## src/rtl/mem_load_pkg.sv

```systemverilog
// Shared types and helpers for the data-memory load engine.
package mem_load_pkg;

    localparam int unsigned DATA_W = 32;
    localparam int unsigned TYPE_W = 3;
    localparam int unsigned CNT_W  = 3;

    typedef enum logic [TYPE_W-1:0] {
        LW  = 3'b000,
        LH  = 3'b001,
        LHU = 3'b010,
        LB  = 3'b011,
        LBU = 3'b100
    } load_type_e;

    typedef enum logic [2:0] {
        IDLE,
        REQ,
        WAIT,
        CAPT,
        ERR
    } state_e;

    // Unused encodings fold onto LW so downstream logic only sees legal types.
    function automatic load_type_e normalize_type(input logic [TYPE_W-1:0] raw);
        if (raw > TYPE_W'(3'b100)) begin
            return LW;
        end
        return load_type_e'(raw);
    endfunction

    function automatic logic is_misaligned(input load_type_e t, input logic [1:0] a);
        case (t)
            LH, LHU: return a[0];
            LB, LBU: return 1'b0;
            default: return (a != 2'b00);
        endcase
    endfunction

endpackage

```

## src/rtl/load_extract.sv

```systemverilog
// Byte/halfword/word lane selection with sign or zero extension.
module load_extract
    import mem_load_pkg::*;
(
    input  load_type_e        type_i,
    input  logic [1:0]        addr_lo_i,
    input  logic [DATA_W-1:0] data_i,
    output logic [DATA_W-1:0] ext_o
);

    logic [7:0]  byte_sel;
    logic [15:0] half_sel;

    always_comb begin
        byte_sel = data_i[{addr_lo_i, 3'b000} +: 8];
        half_sel = addr_lo_i[1] ? data_i[31:16] : data_i[15:0];
        case (type_i)
            LH:      ext_o = {{16{half_sel[15]}}, half_sel};
            LHU:     ext_o = {16'h0000, half_sel};
            LB:      ext_o = {{24{byte_sel[7]}}, byte_sel};
            LBU:     ext_o = {24'h000000, byte_sel};
            default: ext_o = data_i;
        endcase
    end

endmodule

```

## src/rtl/mem_load_unit.sv

```systemverilog
// Multicycle load engine: one word read per request, fixed memory latency,
// extended result registered into LoadData; misaligned requests are rejected.
module mem_load_unit
    import mem_load_pkg::*;
#(
    parameter int unsigned MEM_LATENCY = 1
)
(
    input  logic              clk,
    input  logic              reset,
    input  logic              Start,
    input  logic [TYPE_W-1:0] LoadType,
    input  logic [DATA_W-1:0] Addr,
    output logic              MemRead,
    output logic [DATA_W-1:0] MemAddr,
    input  logic [DATA_W-1:0] MemData,
    output logic [DATA_W-1:0] LoadData,
    output logic              Done,
    output logic              Busy,
    output logic              AddrError
);

    state_e             state_q, state_d;
    logic [CNT_W-1:0]   cnt_q, cnt_d;
    logic [DATA_W-1:0]  addr_q, addr_d;
    load_type_e         type_q, type_d;
    logic [DATA_W-1:0]  load_q, load_d;
    logic               done_q, done_d;
    logic               err_q, err_d;
    logic               mem_read_q, mem_read_d;
    logic               busy_q, busy_d;
    logic [DATA_W-1:0]  ext_data;

    load_extract u_extract (
        .type_i    (type_q),
        .addr_lo_i (addr_q[1:0]),
        .data_i    (MemData),
        .ext_o     (ext_data)
    );

    always_ff @(posedge clk or posedge reset) begin
        if (reset) begin
            state_q    <= IDLE;
            cnt_q      <= '0;
            addr_q     <= '0;
            type_q     <= LW;
            load_q     <= '0;
            done_q     <= 1'b0;
            err_q      <= 1'b0;
            mem_read_q <= 1'b0;
            busy_q     <= 1'b0;
        end else begin
            state_q    <= state_d;
            cnt_q      <= cnt_d;
            addr_q     <= addr_d;
            type_q     <= type_d;
            load_q     <= load_d;
            done_q     <= done_d;
            err_q      <= err_d;
            mem_read_q <= mem_read_d;
            busy_q     <= busy_d;
        end
    end

    always_comb begin
        state_d = state_q;
        cnt_d   = cnt_q;
        addr_d  = addr_q;
        type_d  = type_q;
        load_d  = load_q;
        done_d  = 1'b0;
        err_d   = 1'b0;

        case (state_q)
            IDLE: begin
                if (Start) begin
                    addr_d = Addr;
                    type_d = normalize_type(LoadType);
                    if (is_misaligned(normalize_type(LoadType), Addr[1:0])) begin
                        state_d = ERR;
                    end else begin
                        state_d = REQ;
                    end
                end
            end
            REQ: begin
                cnt_d   = CNT_W'(MEM_LATENCY - 1);
                state_d = (MEM_LATENCY == 1) ? CAPT : WAIT;
            end
            WAIT: begin
                // Counter value 1 marks the cycle before data arrives.
                if (cnt_q == CNT_W'(1)) begin
                    state_d = CAPT;
                end else begin
                    cnt_d = cnt_q - CNT_W'(1);
                end
            end
            CAPT: begin
                load_d  = ext_data;
                done_d  = 1'b1;
                state_d = IDLE;
            end
            ERR: begin
                err_d   = 1'b1;
                state_d = IDLE;
            end
            default: state_d = IDLE;
        endcase

        // Strobes are registered from the next state so they align with it.
        mem_read_d = (state_d == REQ);
        busy_d     = (state_d != IDLE);
    end

    assign MemRead   = mem_read_q;
    assign MemAddr   = {addr_q[DATA_W-1:2], 2'b00};
    assign LoadData  = load_q;
    assign Done      = done_q;
    assign Busy      = busy_q;
    assign AddrError = err_q;

endmodule
```

## config.mk

```make
export PLATFORM = ihp-sg13g2
export DESIGN_NAME = mem_load_unit
export DESIGN_NICKNAME = d
export VERILOG_FILES = /design/src/rtl/mem_load_pkg.sv /design/src/rtl/load_extract.sv /design/src/rtl/mem_load_unit.sv
export SDC_FILE = /design/constraint.sdc
export NUM_CORES = 1
export LEC_CHECK = 0
export ABC_AREA = 1
export BUFFER_PORTS_ARGS = -buffer_cell sg13g2_buf_2
export CORE_MARGIN = 35
export CORE_UTILIZATION = 38
export DETAILED_ROUTE_END_ITERATION = 10
export SLEW_MARGIN = 20
export SYNTH_ARGS = -nofsm -noshare
export SYNTH_HDL_FRONTEND = slang
export SYNTH_SLANG_ARGS = --single-unit
```

## constraint.sdc

```tcl
create_clock -name clk -period 1.9 [get_ports clk]
set_clock_uncertainty 0.1 [all_clocks]
set_input_delay 0 -clock clk [delete_from_list [all_inputs] [get_ports clk]]
set_output_delay 0 -clock clk [all_outputs]
set_load 0.01 [all_outputs]
```

======== After elaboration in Yosys (flattened, before gate mapping) ========
Index checks and enable logic that the tools add are counted.
operators by class
  equal/unequal tests ..................... 15
  shift-type cells ........................ 1
  reduce and logical (&&, ||, !) cells .... 8
  multiplexer cells ....................... 20
  magnitude comparators ................... 1
  $add $sub $neg .......................... 1
operators with widths
  operator               count
  $pmux W32 S4           1
  $shiftx A32 B6 Y8      1
  $mux W3                8
  $eq A3 B2 Y1 const B   6
  $mux W16               1
  $eq A3 B1 Y1 const B   5
  $eq A3 B3 Y1 const B   3
  $pmux W3 S3            1
  $mux W1                7
  $pmux W3 S2            1
  $reduce_and A2 Y1      2
  $reduce_bool A2 Y1     2
  $reduce_or A2 Y1       2
  $gt A3 B3 Y1 const B   1
  $logic_not A3 Y1       1
  $reduce_bool A3 Y1     1
  $sub A3 B1 Y3 const B  1
  $ne A2 B2 Y1 const B   1
  $pmux W1 S2            1
storage, ports and cells
  flip-flop bits (word level) ............. 77
  output and inout bits ................... 68

======== Longest topological paths before layout ========
Gate-level depths: netlist (run 1).
  depth after elaboration ................. 16
  depth in mapped cells ................... 10
  gate-level depth less buffers ........... 10

======== Hierarchy ========
Synthesis (run 1) repeated with hierarchy kept, for this count alone.
second synthesis, totals
  cells, all modules ...................... 368
  area, all modules ....................... 6943.7 µm²
by module, submodules not included
  module         instances  cells an instance  area each (µm²)  seq. area each (µm²)
  mem_load_unit  1          235                5726.2           3772.1
  load_extract   1          133                1217.5           0.0

======== Least setup slack after synthesis (run 1) ========
Ideal clock, no wire load.
  path type ............................... reg-to-reg
  from .................................... register type_q[2]
  to ...................................... register load_q[16] (netlist: LoadData[16])
  buffers on the path ..................... 1
  clock period less this slack ............ 1097 ps
  path slack .............................. 803 ps
  arrival time ............................ 877 ps
  library setup time ...................... 121 ps
  required time ........................... 1679 ps
  stages on the path, launching flop included .. 9
  cells stage by stage .................... dfrbpq_1 > nor2_1 > nand2_1 > nand2_2 > nor2_2 > buf_8 > a21oi_2 > nor2b_2 > a21oi_2
between the ends
  cells in the longest elaborated chain, start to end .. 2
  elaborated cells between the ends (all ways) .. 5
  those cells by class .................... 4 x eq/ne; 1 x mux
ends and longest elaborated chain
  what                                        RTL line             source
  from (decl)                                 mem_load_unit.sv:26  load_type_e type_q, type_d;
  from (signal assigned)                      mem_load_unit.sv:56  type_q <= type_d;
  $eq A3 B3 Y1, or another cell as far along  load_extract.sv:17   case (type_i)
  $pmux W32 S4 (*)                            load_extract.sv:17
  to (signal assigned)                        mem_load_unit.sv:57  load_q <= load_d;
  to (decl)                                   mem_load_unit.sv:27  logic [DATA_W-1:0] load_q, load_d;
Mark *: on every way between the ends. The rest lies on a longest branch, timed or not.
A chain may end at the register's enable or synchronous reset.

======== Final worst setup path (run 1) ========
  from .................................... register state_q[1]
  to ...................................... register load_q[2] (netlist: LoadData[2])
between the ends
  cells in the longest elaborated chain, start to end .. 1
ends and longest elaborated chain
  what                    RTL line             source
  from (decl)             mem_load_unit.sv:23  state_e state_q, state_d;
  from (signal assigned)  mem_load_unit.sv:53  state_q <= state_d;
  $eq A3 B2 Y1            mem_load_unit.sv:74  case (state_q)
Every way passes these cells.

==> out/metrics.yaml, run 1 <==
run_status:
  status: "finished, violations left"
  failed_checks: "fanout limit"
yosys:
  ys_dominant_reg_cell: "sg13g2_dfrbpq_1"
  sequential_to_total_area_share_from_yosys_stat: 0.528
  number_of_unique_standard_cell_types_used_by_synthesis: 26
  muxShareOfSynthArea: 0.0864
  synth_comb_area_leader: "simple AND/OR/NAND/NOR gates"
  synth_commonest_cells: "sg13g2_dfrbpq_1 (77), sg13g2_inv_1 (44), sg13g2_buf_1 (36), sg13g2_mux2_1 (34), sg13g2_a21oi_1 (29)"
  synth_largest_area_cell: "sg13g2_dfrbpq_1"
  yosys_register_bits: 77
  post_synthesis_share_of_cell_area_spent_on_xor_and_xnor_gates: 0
  synth.most_common_cell: "sg13g2_dfrbpq_1"
  post_synthesis_share_of_cell_area_spent_on_and_or_nand_and_nor_gates: 0.170
  yosysWarningCount: 1
  post_synth.cell_area_avg_um2: 17.5
  netlist_area_um2: 7140
  synth_top_cells_by_area: "sg13g2_dfrbpq_1 (53%), sg13g2_mux2_1 (8.6%), sg13g2_a21oi_2 (4.9%), sg13g2_a21oi_1 (3.7%), sg13g2_buf_1 (3.7%)"
  syn_inst: 409
  synth-compound-area-share: 0.114
  netlist.area_leader.share: 0.528
detailed_routing:
  detailed_router_s_first_iteration_violation_count: 169
  totalWireLength_mm: 19.1
  drc_violation_count_after_routing: 0
  ant_nets: 0
  count_of_tritonroute_iterations_in_the_first_routing_pass: 4
  avgViaCountPerCell: 5.36
  routed-via-count: 3437
  post_drt_wl_per_cell_um: 29.7
place:
  dp_hpwl_mm: 14.7
  place_area_um2: 8200
  gp_routability_congestion: 0.583
  i_o_buffers: 135
timing:
  maxClockFrequency_mhz: 565
  finalMaxSlewViolations: 0
  finalWorstPathRequiredPeriod_ns: 1.77
  finalSetupViolations: 0
  number_of_max_fanout_violations_in_the_final_report: 1
  rsz0062_at_grt: "false"
  hold_violations: 0
  totalNegativeSetupSlack_ns: 0
  worst_pin_slew_ns: 0.358
  slew_headroom: 0.857
  layout_worst_path_cycle_share: 0.931
critical_path:
  start_point_of_the_critical_path: "state_q[1]"
  crit_path_end_kind: "flip-flop"
  critical_path_class: "reg2reg"
  critical_path_peak_fanout: 8
  critPathLaunchType: "flip-flop"
  timing.critical_path.arrival_ns: 1.88
  critical_path_required_ns: 2.02
  r2r_start: "state_q[1]"
floorplanning:
  design.portCount: 138
  well_tap_count: 0
  start_util: 0.395
  die_extent_in_x_um: 207
  core_region_area_um2: 18100
  placement_rows: 35
  chipHeight_um: 207
  fp.dieArea_um2: 42900
clock_network:
  post_cts_resized: 0
  clock_path_buffers: 2
  clock_sink_count: 77
  cts_max_level: 4
  tritoncts: "built"
  cts_buffers: 17
  clock_latency_ns: 0.33
  root_buffer: "sg13g2_buf_4"
  clkTransAtPathRegs_ns: 0.03
cells_and_area:
  area_growth_syn_to_layout_pct: 40.2
  final_area_um2: 10000
  n_antenna_cell: 0
  fill_cells: 981
  share_of_cells_above_drive_strength_1: 0.359
  seqCellArea_um2: 3770
  area_of_combinational_cells_with_multiple_inputs_um2: 2650
  nNetsFinal: 710
pwr:
  pwr_density_cell_nw_per_um2: 728
  static-leakage-power_nw: 591
  highest_ir_drop_seen_on_vdd_v: 0.0146
global_route:
  grt_start_max_net_pins: 17
  grt_pass1_vias: 3743
  globalRouteTotalUtil: 0.0595
  grt_antenna_before_repair: 0
  grt_overflow: 0
  first_pass_grt_wire_length_mm: 28.0
worst_hold_path:
  min_path_type: "in2reg"
  worstHoldStart: "Start"
flow_run:
  max-cap-violations: 0
## through the flow
stage	util	power [W]	worst slack, ns	std cells	hold WS (ns)
after floorplan	-	0.00520	0.254	410	0.0107
after global placement	0.453	0.00597	0.553	534	0.0910
after detailed placement	0.453	0.00602	0.495	534	0.0929
after CTS	0.553	0.00736	0.123	639	0.0535
after global routing	0.553	0.00774	0.00318	641	0.0737
final	0.553	0.00729	0.132	641	0.0616
## registers in the layout, indices dropped and copies added (netlist names)
name       cells
Busy           1
addr_q        32
type_q         3
AddrError      1
MemRead        1
LoadData      32
Done           1
state_q        3
cnt_q          3
## path summary, 6_finish.rpt
path | endpoint | slack [ns] | depth (start not counted)
worst max-delay path | LoadData[2] | 0.13 | 10
worst min-delay path | Busy | 0.06 | 4
worst max register to register | LoadData[2] | 0.13 | 10
worst min register to register | AddrError | 0.19 | 1
max in group asynchronous | LoadData[27] | 0.84 | 5
min in group asynchronous | addr_q[9] | 0.28 | 3
## where the power goes
group          switching, W  total [W]  internal (W)
Combinational       0.00134    0.00269       0.00136
Sequential         0.000284    0.00355       0.00327
Clock              0.000412    0.00105      0.000638
## logic make-up (layout without fill, tap and decap cells)
kind of cell / count (synthesis) / count (layout)
AOI/OAI and AO/OA: 74 / 74
muxes: 34 / 34
DFF: 77 / 77
other: 1 / 2
and+or+nand+nor: 128 / 128
buffers and inverters: 95 / 326
## area by class of cell
type,count,share of cell area
Clock buffer,17,0.0391
Clock inverter,3,0.00163
Inverter,49,0.0279
Multi-Input combinational cell,236,0.265
Sequential cell,77,0.377
Tie cell,2,0.00145
Timing Repair Buffer,257,0.289
## placed cells by master (no fill, tap or decap), types with 17 or more instances in the layout
cell | netlist | routed
sg13g2_dlygate4sd3_1 | 0 | 85
sg13g2_inv_1 | 44 | 47
sg13g2_a21oi_1 | 29 | 29
sg13g2_a21oi_2 | 24 | 24
sg13g2_nand2_2 | 18 | 18
sg13g2_mux2_1 | 34 | 34
sg13g2_nor2b_2 | 20 | 20
sg13g2_nor2_1 | 26 | 26
sg13g2_buf_2 | 2 | 136
sg13g2_dfrbpq_1 | 77 | 77
sg13g2_buf_1 | 36 | 35
sg13g2_nand2_1 | 17 | 17
## worst max-delay path: stages (launching register included)
cell and delay [ns]:
sg13g2_dfrbpq_1 0.21, sg13g2_inv_1 0.06, sg13g2_nor3_2 0.17, sg13g2_inv_2 0.14, sg13g2_buf_1 0.14, sg13g2_buf_1 0.16, sg13g2_a21oi_1 0.11, sg13g2_nand2_2 0.07
sg13g2_dlygate4sd3_1 0.41, sg13g2_nor2b_2 0.07, sg13g2_nor2b_2 0.03
## per-layer routing
metal   GRT usage  wire [µm]
Metal2      0.147      10000
Metal3     0.0966       8610
Metal4          0        428
Metal5          0          0
## what timing repair did
action / 4_1_cts / 5_1_grt
hold buffers: 85 / 0
endpoints found under the hold margin: 74 / 0
setup endpoints to repair: 0 / 3
setup buffers: 0 / 2
Note: power is estimated with default switching activity, not from simulation.
==> inputs of run 2 (changes only) <==
--- a/config.mk
+++ b/config.mk
@@ -10,7 +10,9 @@
 export CORE_MARGIN = 35
 export CORE_UTILIZATION = 38
 export DETAILED_ROUTE_END_ITERATION = 10
+export HOLD_SLACK_MARGIN = 0.03
 export SLEW_MARGIN = 20
 export SYNTH_ARGS = -nofsm -noshare
 export SYNTH_HDL_FRONTEND = slang
+export SYNTH_HIERARCHICAL = 1
 export SYNTH_SLANG_ARGS = --single-unit
==> run 2 against run 1 <==
Compared with the run above:
- the flow still finishes with violations (fanout limit)
- clock-buffer cell count is the same
- core utilization shrank 0.55 points
- critical endpoint is now LoadData[13]
- setup slack gained 0.037 ns
- hold slack gained 0.062 ns
- via count shrank 5.6%
- non-clock buffer count shrank 2
- sequential power is essentially flat
- clock power is essentially flat
==> out/metrics.yaml, run 2 <==
yosys:
  yosys_register_bits: 77  # unchanged
  synth-compound-area-share: 0.0118  # was 0.114
  post_synthesis_share_of_cell_area_spent_on_and_or_nand_and_nor_gates: 0.173  # was 0.170
  sequential_to_total_area_share_from_yosys_stat: 0.543  # was 0.528
  yosysWarningCount: 4  # was 1
  netlist_area_um2: 6940  # was 7140 µm²
  post_synth.cell_area_avg_um2: 18.9  # was 17.5 µm²
  synth_comb_area_leader: "multiplexers"  # was simple AND/OR/NAND/NOR gates
  muxShareOfSynthArea: 0.186  # was 0.0864
  post_synthesis_share_of_cell_area_spent_on_xor_and_xnor_gates: 0.00209  # was 0
  netlist.area_leader.share: 0.543  # was 0.528
  synth_top_cells_by_area: "sg13g2_dfrbpq_1 (54%), sg13g2_mux2_1 (19%), sg13g2_nand2_1 (7.4%), sg13g2_nand3_1 (5.7%), sg13g2_buf_1 (3.4%)"  # was sg13g2_dfrbpq_1 (53%), sg13g2_mux2_1 (8.6%), sg13g2_a21oi_2 (4.9%), sg13g2_a21oi_1 (3.7%), sg13g2_buf_1 (3.7%)
  synth_commonest_cells: "sg13g2_dfrbpq_1 (77), sg13g2_mux2_1 (71), sg13g2_nand2_1 (71), sg13g2_nand3_1 (44), sg13g2_buf_1 (33)"  # was sg13g2_dfrbpq_1 (77), sg13g2_inv_1 (44), sg13g2_buf_1 (36), sg13g2_mux2_1 (34), sg13g2_a21oi_1 (29)
  syn_inst: 368  # was 409
  ys_dominant_reg_cell: "sg13g2_dfrbpq_1"  # unchanged
  synth.most_common_cell: "sg13g2_dfrbpq_1"  # unchanged
  number_of_unique_standard_cell_types_used_by_synthesis: 25  # was 26
  synth_largest_area_cell: "sg13g2_dfrbpq_1"  # unchanged
global_route:
  grt_start_max_net_pins: 17  # unchanged
  grt_overflow: 0  # unchanged
  metal2_usage: 0.141  # was 0.147
  first_pass_grt_wire_length_mm: 27.7  # was 28.0 mm
  globalRouteTotalUtil: 0.0599  # was 0.0595
  grt_pass1_vias: 3557  # was 3743
  top_usage_layer: "Metal2"  # unchanged
  grt.metal4_usage: 0  # unchanged
  grt_antenna_before_repair: 0  # unchanged
  grt_util_metal3: 0.102  # was 0.0966
critical_path:
  reg2reg_slack_ns: 0.17  # was 0.13 ns
  critical_path_class: "reg2reg"  # unchanged
  slowest_delay_ns: 0.39  # was 0.41 ns
  critPathLaunchType: "flip-flop"  # unchanged
  critical_path_peak_fanout: 8  # unchanged
  r2r_start: "type_q[2]"  # was state_q[1]
  timing.critical_path.slowest_stage_cell: "sg13g2_dlygate4sd3_1"  # unchanged
  critical_path_required_ns: 2.02  # about the same
  rr_worst_depth: 12  # was 10
  r2r_end: "LoadData[13]"  # was LoadData[2]
  timing.critical_path.arrival_ns: 1.85  # was 1.88 ns
  crit_path_end_kind: "flip-flop"  # unchanged
  crit_chain: "inv_1 > nand3_1 > nand2_2 > inv_2 > nand2_2 > inv_4 > buf_1 > buf_1 > nand2_1 > nand3_1 > dlygate4sd3_1 > mux2_1"  # was inv_1 > nor3_2 > inv_2 > buf_1 > buf_1 > a21oi_1 > nand2_2 > dlygate4sd3_1 > nor2b_2 > nor2b_2
timing:
  rsz0062_at_grt: "false"  # unchanged
  slew_headroom: 0.886  # was 0.857
  number_of_max_fanout_violations_in_the_final_report: 1  # unchanged
  maxClockFrequency_mhz: 578  # was 565 MHz
  finalSetupViolations: 0  # unchanged
  finalMaxSlewViolations: 0  # unchanged
  hold_violations: 0  # unchanged
  worst_pin_slew_ns: 0.287  # was 0.358 ns
  totalNegativeSetupSlack_ns: 0  # unchanged
  layout_worst_path_cycle_share: 0.911  # was 0.931
  finalWorstPathRequiredPeriod_ns: 1.73  # was 1.77 ns
floorplanning:
  design.portCount: 138  # unchanged
  die_extent_in_x_um: 205  # was 207 µm
  fp.dieArea_um2: 42100  # was 42900 µm²
  well_tap_count: 0  # unchanged
  chipHeight_um: 205  # was 207 µm
  placement_rows: 35  # unchanged
  core_region_area_um2: 17800  # was 18100 µm²
  start_util: 0.389  # was 0.395
clock_network:
  clock_sink_count: 77  # unchanged
  clock_latency_ns: 0.33  # about the same
  cts_buffers: 17  # unchanged
  clkTransAtPathRegs_ns: 0.03  # about the same
  clock_path_buffers: 2  # unchanged
  tritoncts: "built"  # unchanged
  root_buffer: "sg13g2_buf_4"  # unchanged
  cts_max_level: 4  # unchanged
worst_hold_path:
  worst_case_hold_path_end_point: "addr_q[4]"  # was Busy
  min_path_type: "in2reg"  # unchanged
  timing.hold.worst_path_depth: 3  # was 4
  worstHoldStart: "Addr[4]"  # was Start
pwr:
  power.share.sequential: 0.487  # about the same
  power.internal_w: 0.00538  # was 0.00526 W
  highest_ir_drop_seen_on_vdd_v: 0.0120  # was 0.0146 V
  power.share.combinational: 0.365  # was 0.369
  power_w: 0.00731  # was 0.00729 W
  power.share.switching: 0.265  # was 0.278
  static-leakage-power_nw: 592  # was 591 nW
  fraction_of_power_consumed_by_the_clock_network: 0.148  # was 0.144
  pwr_density_cell_nw_per_um2: 748  # was 728 nW/µm²
  power_switching_w: 0.00194  # was 0.00203 W
run_status:
  failed_checks: "fanout limit"  # unchanged
  status: "finished, violations left"  # unchanged
place:
  gp_routability_congestion: 0.574  # was 0.583
  i_o_buffers: 135  # unchanged
  dp_hpwl_mm: 14.3  # was 14.7 mm
cells_and_area:
  seqCellArea_um2: 3770  # unchanged
  mostFrequentLayoutCells: "sg13g2_buf_2 (138), sg13g2_dlygate4sd3_1 (85), sg13g2_dfrbpq_1 (77), sg13g2_mux2_1 (71), sg13g2_nand2_1 (71)"  # was sg13g2_buf_2 (136), sg13g2_dlygate4sd3_1 (85), sg13g2_dfrbpq_1 (77), sg13g2_inv_1 (47), sg13g2_buf_1 (35)
  share_of_cells_above_drive_strength_1: 0.286  # was 0.359
  fill_cells: 946  # was 981
  layout.cells.most_common: "sg13g2_buf_2"  # unchanged
  n_antenna_cell: 0  # unchanged
  nNetsFinal: 667  # was 710
  area_growth_syn_to_layout_pct: 40.8  # was 40.2%
  area_of_combinational_cells_with_multiple_inputs_um2: 2580  # was 2650 µm²
detailed_routing:
  avgViaCountPerCell: 5.42  # was 5.36
  totalWireLength_mm: 18.9  # was 19.1 mm
  detailed_router_s_first_iteration_violation_count: 160  # was 169
  routed-via-count: 3243  # was 3437
  drc_violation_count_after_routing: 0  # unchanged
  post_drt_wl_per_cell_um: 31.6  # was 29.7 µm
  ant_nets: 0  # unchanged
  count_of_tritonroute_iterations_in_the_first_routing_pass: 4  # unchanged
flow_run:
  max-cap-violations: 0  # unchanged
-- run 2: changes by cell type after synthesis, moves of 13 or more --
cell            change
sg13g2_a21oi_1     -28
sg13g2_a21oi_2     -24
sg13g2_inv_1       -29
sg13g2_mux2_1      +37
sg13g2_nand2_1     +54
sg13g2_nand2_2     -13
sg13g2_nand3_1     +32
sg13g2_nor2_1      -16
sg13g2_nor2b_2     -20
-- run 2: power by group through the flow --
| stage | Clock (W) | Combinational [W] | Sequential [W] |
|---|---|---|---|
| after floorplan | 0 | 0.00162 | 0.00357 |
| after global placement | 0 | 0.00234 | 0.00357 |
| after detailed placement | 0 | 0.00238 | 0.00358 |
| after CTS | 0.00111 | 0.00268 | 0.00357 |
| after global routing | 0.00116 | 0.00296 | 0.00364 |
| final | 0.00108 | 0.00267 | 0.00356 |
-- run 2: how the worst max path moves through the flow --
stage / depth (start not counted) / start / endpoint
2_1_floorplan: 1 / reset / AddrError
3_3_place_gp: 6 / addr_q[1] / LoadData[12]
3_5_place_dp: 10 / type_q[2] / LoadData[3]
4_1_cts: 11 / type_q[2] / LoadData[1]
5_1_grt: 12 / type_q[2] / LoadData[9]
6_report: 12 / type_q[2] / LoadData[13]
-- run 2: stage by stage --
stage | setup WS (ns) | instances | hold WS (ns) | util | area, µm²
global route | 0.000618 | 598 | 0.0970 | 0.548 | 9780
detailed placement | 0.493 | 493 | 0.0939 | 0.447 | 7980
global placement | 0.541 | 493 | 0.0917 | 0.447 | 7980
finish | 0.169 | 598 | 0.124 | 0.548 | 9780
CTS | 0.141 | 598 | 0.100 | 0.548 | 9770
floorplan | 0.254 | 369 | 0.0207 | - | 6950
-- run 2: kinds of logic (layout without fill, tap and decap cells) --
| group | count (synthesis) | count (layout) |
|---|---|---|
| xor+xnor | 1 | 1 |
| simple gates | 144 | 144 |
| flops | 77 | 77 |
| mux | 71 | 71 |
| buf+inv | 65 | 294 |
| other cells | 1 | 2 |
| compound gates | 9 | 9 |
-- run 2: timing repair --
item	in CTS	in global routing
hold buffers	85	0
hold endpoints to repair	74	0
setup endpoints to repair	0	11
gates resized for setup	0	2
setup buffers	0	0
-- run 2: cell type report --
cell class | instances | share of cell area
clock inverter | 3 | 0.00167
sequential | 77 | 0.386
clock buffer | 17 | 0.0401
multi-input combinational | 225 | 0.264
inverter | 19 | 0.0121
timing repair buffer | 255 | 0.295
tie | 2 | 0.00148
-- run 2: critical path, delay by kind of cell (launching register included) --
family / cells / cell delay [ns]
buffers and inverters: 6 / 0.81
AND/OR/NAND/NOR: 5 / 0.39
multiplexers: 1 / 0.11
flip-flops: 1 / 0.21
-- run 2: per-layer routing --
layer,wire [µm],part of all wire,vias up
Metal5,0,0,-
Metal2,9730,0.52,1495
Metal3,8930,0.47,40
Metal4,233,0.012,0
Metal1,-,-,1708
==> inputs of run 3 (changes only) <==
--- a/config.mk
+++ b/config.mk
@@ -8,11 +8,10 @@
 export ABC_AREA = 1
 export BUFFER_PORTS_ARGS = -buffer_cell sg13g2_buf_2
 export CORE_MARGIN = 35
-export CORE_UTILIZATION = 38
+export CORE_UTILIZATION = 39
 export DETAILED_ROUTE_END_ITERATION = 10
 export HOLD_SLACK_MARGIN = 0.03
 export SLEW_MARGIN = 20
 export SYNTH_ARGS = -nofsm -noshare
 export SYNTH_HDL_FRONTEND = slang
-export SYNTH_HIERARCHICAL = 1
 export SYNTH_SLANG_ARGS = --single-unit
==> run 3 against run 2 <==
Compared with the run above:
- core utilization is 1.2 points higher
- flip-flop and latch count stayed put
- final cell count is 6.7% higher
- non-clock buffer count is 1 lower
- the flow still finishes with violations (fanout limit)
- combinational power hardly changed
- total power is 0.58% lower
- clock power hardly changed
- register-to-register slack hardly changed
- via count is 3.9% higher
- sequential share of layout area is 0.83 points lower
==> out/metrics.yaml, run 3 (synthesized netlist as in run 1, its figures left out) <==
run_status:
  status: "finished, violations left"  # unchanged
  failed_checks: "fanout limit"  # unchanged
critical_path:
  critPathLaunchType: "flip-flop"  # unchanged
  critical_path_required_ns: 2.02  # about the same
  timing.critical_path.slowest_stage_cell: "sg13g2_dlygate4sd3_1"  # unchanged
  worst-path-stages: 10  # was 12
  critical_path.n_buffers_inverters: 5  # was 6
  timing.critical_path.arrival_ns: 1.86  # was 1.85 ns
  critical_path_peak_fanout: 8  # unchanged
  reg2reg_slack_ns: 0.16  # was 0.17 ns
  critical_path_class: "reg2reg"  # unchanged
  path_delay_family: "buffers and inverters"  # unchanged
  rr_worst_depth: 10  # was 12
  crit_path_end_kind: "flip-flop"  # unchanged
  crit_chain: "inv_2 > nor3_2 > inv_2 > buf_1 > buf_1 > a21oi_1 > nand2_2 > dlygate4sd3_1 > nor2b_2 > nor2b_2"  # was inv_1 > nand3_1 > nand2_2 > inv_2 > nand2_2 > inv_4 > buf_1 > buf_1 > nand2_1 > nand3_1 > dlygate4sd3_1 > mux2_1
  slowest_delay_ns: 0.38  # was 0.39 ns
timing:
  totalNegativeSetupSlack_ns: 0  # unchanged
  finalWorstPathRequiredPeriod_ns: 1.74  # was 1.73 ns
  worst_pin_slew_ns: 0.395  # was 0.287 ns
  hold_violations: 0  # unchanged
  rsz0062_at_grt: "false"  # unchanged
  maxClockFrequency_mhz: 573  # was 578 MHz
  finalSetupViolations: 0  # unchanged
  layout_worst_path_cycle_share: 0.918  # was 0.911
  finalMaxSlewViolations: 0  # unchanged
  number_of_max_fanout_violations_in_the_final_report: 1  # unchanged
  slew_headroom: 0.843  # was 0.886
detailed_routing:
  detailed_router_s_first_iteration_violation_count: 97  # was 160
  drc_violation_count_after_routing: 0  # unchanged
  avgViaCountPerCell: 5.28  # was 5.42
  ant_nets: 0  # unchanged
  post_drt_wl_per_cell_um: 29.1  # was 31.6 µm
  count_of_tritonroute_iterations_in_the_first_routing_pass: 4  # unchanged
  routed-via-count: 3370  # was 3243
  totalWireLength_mm: 18.6  # was 18.9 mm
cells_and_area:
  layout.cells.most_common: "sg13g2_buf_2"  # unchanged
  finish.utilization: 0.560  # was 0.548
  mostFrequentLayoutCells: "sg13g2_buf_2 (139), sg13g2_dlygate4sd3_1 (85), sg13g2_dfrbpq_1 (77), sg13g2_inv_1 (47), sg13g2_mux2_1 (34)"  # was sg13g2_buf_2 (138), sg13g2_dlygate4sd3_1 (85), sg13g2_dfrbpq_1 (77), sg13g2_mux2_1 (71), sg13g2_nand2_1 (71)
  nNetsFinal: 707  # was 667
  share_of_cells_above_drive_strength_1: 0.364  # was 0.286
  n_antenna_cell: 0  # unchanged
  area_growth_syn_to_layout_pct: 39.9  # was 40.8%
floorplanning:
  design.portCount: 138  # unchanged
  fp.dieArea_um2: 42200  # was 42100 µm²
  core_region_area_um2: 17800  # unchanged
  start_util: 0.400  # was 0.389
  placement_rows: 35  # unchanged
  chipHeight_um: 205  # about the same
  die_extent_in_x_um: 205  # about the same
  well_tap_count: 0  # unchanged
global_route:
  grt_start_max_net_pins: 17  # unchanged
  first_pass_grt_wire_length_mm: 27.1  # was 27.7 mm
  grt_pass1_vias: 3726  # was 3557
  grt_antenna_before_repair: 0  # unchanged
  globalRouteTotalUtil: 0.0581  # was 0.0599
  grt_overflow: 0  # unchanged
pwr:
  power.share.switching: 0.278  # was 0.265
  power.share.sequential: 0.487  # about the same
  fraction_of_power_consumed_by_the_clock_network: 0.148  # about the same
  static-leakage-power_nw: 577  # was 592 nW
  pwr_density_cell_nw_per_um2: 728  # was 748 nW/µm²
  highest_ir_drop_seen_on_vdd_v: 0.0133  # was 0.0120 V
  power.internal_w: 0.00524  # was 0.00538 W
  power_switching_w: 0.00202  # was 0.00194 W
  power.share.combinational: 0.365  # about the same
clock_network:
  clock_sink_count: 77  # unchanged
  clkTransAtPathRegs_ns: 0.03  # about the same
  tritoncts: "built"  # unchanged
  cts_max_level: 4  # unchanged
  post_cts_resized: 0  # unchanged
  clock_path_buffers: 2  # unchanged
  root_buffer: "sg13g2_buf_4"  # unchanged
  cts_buffers: 17  # unchanged
  clock_latency_ns: 0.33  # about the same
place:
  gp_routability_congestion: 0.570  # was 0.574
  i_o_buffers: 135  # unchanged
  dp_hpwl_mm: 14.8  # was 14.3 mm
worst_hold_path:
  min_path_type: "in2reg"  # unchanged
  timing.hold.worst_path_depth: 3  # unchanged
flow_run:
  max-cap-violations: 0  # unchanged
run 3: per-layer routing:
metal	GRT usage	wire (µm)	up-vias
Metal5	0	0	-
Metal4	0.000618	178	0
Metal3	0.102	8730	39
Metal2	0.133	9640	1518
Metal1	-	-	1813
run 3: worst min-delay path, cell delays in order:
cell,delay (ns)
sg13g2_dlygate4sd3_1,0.34
sg13g2_buf_2,0.07
sg13g2_mux2_1,0.08
run 3: final timing paths:
kind                               from      endpoint
max in group asynchronous         reset  LoadData[29]
min in group asynchronous         reset  LoadData[19]
hold reg to reg            LoadData[29]  LoadData[29]
setup reg to reg             state_q[0]   LoadData[4]
setup / recovery             state_q[0]   LoadData[4]
hold / removal                 Addr[27]    addr_q[27]
run 3: repair_timing:
action / CTS / global route
hold buffers: 85 / 0
endpoints found under the hold margin: 83 / 0
setup buffers: 0 / 0
endpoints found under the setup margin: 0 / 0
run 3: cell type report:
cell class                      instances  area [µm²]
Timing Repair Buffer                  254        2870
Clock buffer                           17         392
Fill cell                             960        7850
Clock inverter                          3        16.3
Inverter                               49         279
Multi-Input combinational cell        236        2650
Sequential cell                        77        3770
Tie cell                                2        14.5
run 3: metrics by stage:
step | setup slack, ns | cells | total power (W) | cell area [µm²] | hold slack (ns)
global placement | 0.566 | 533 | 0.00596 | 8200 | 0.0851
finish | 0.156 | 638 | 0.00727 | 9990 | 0.122
detailed placement | 0.494 | 533 | 0.00602 | 8200 | 0.0897
global route | 0.0338 | 638 | 0.00771 | 9990 | 0.0890
CTS | 0.138 | 638 | 0.00736 | 9990 | 0.101
floorplan | 0.254 | 410 | 0.00520 | 7150 | 0.0107
run 3: power groups by stage:
stage	combinational (W)	clock, W	sequential (W)
5_1_grt	0.00294	0.00117	0.00361
2_1_floorplan	0.00163	0	0.00356
6_report	0.00266	0.00107	0.00354
4_1_cts	0.00270	0.00111	0.00355
3_5_place_dp	0.00245	0	0.00356
3_3_place_gp	0.00241	0	0.00354
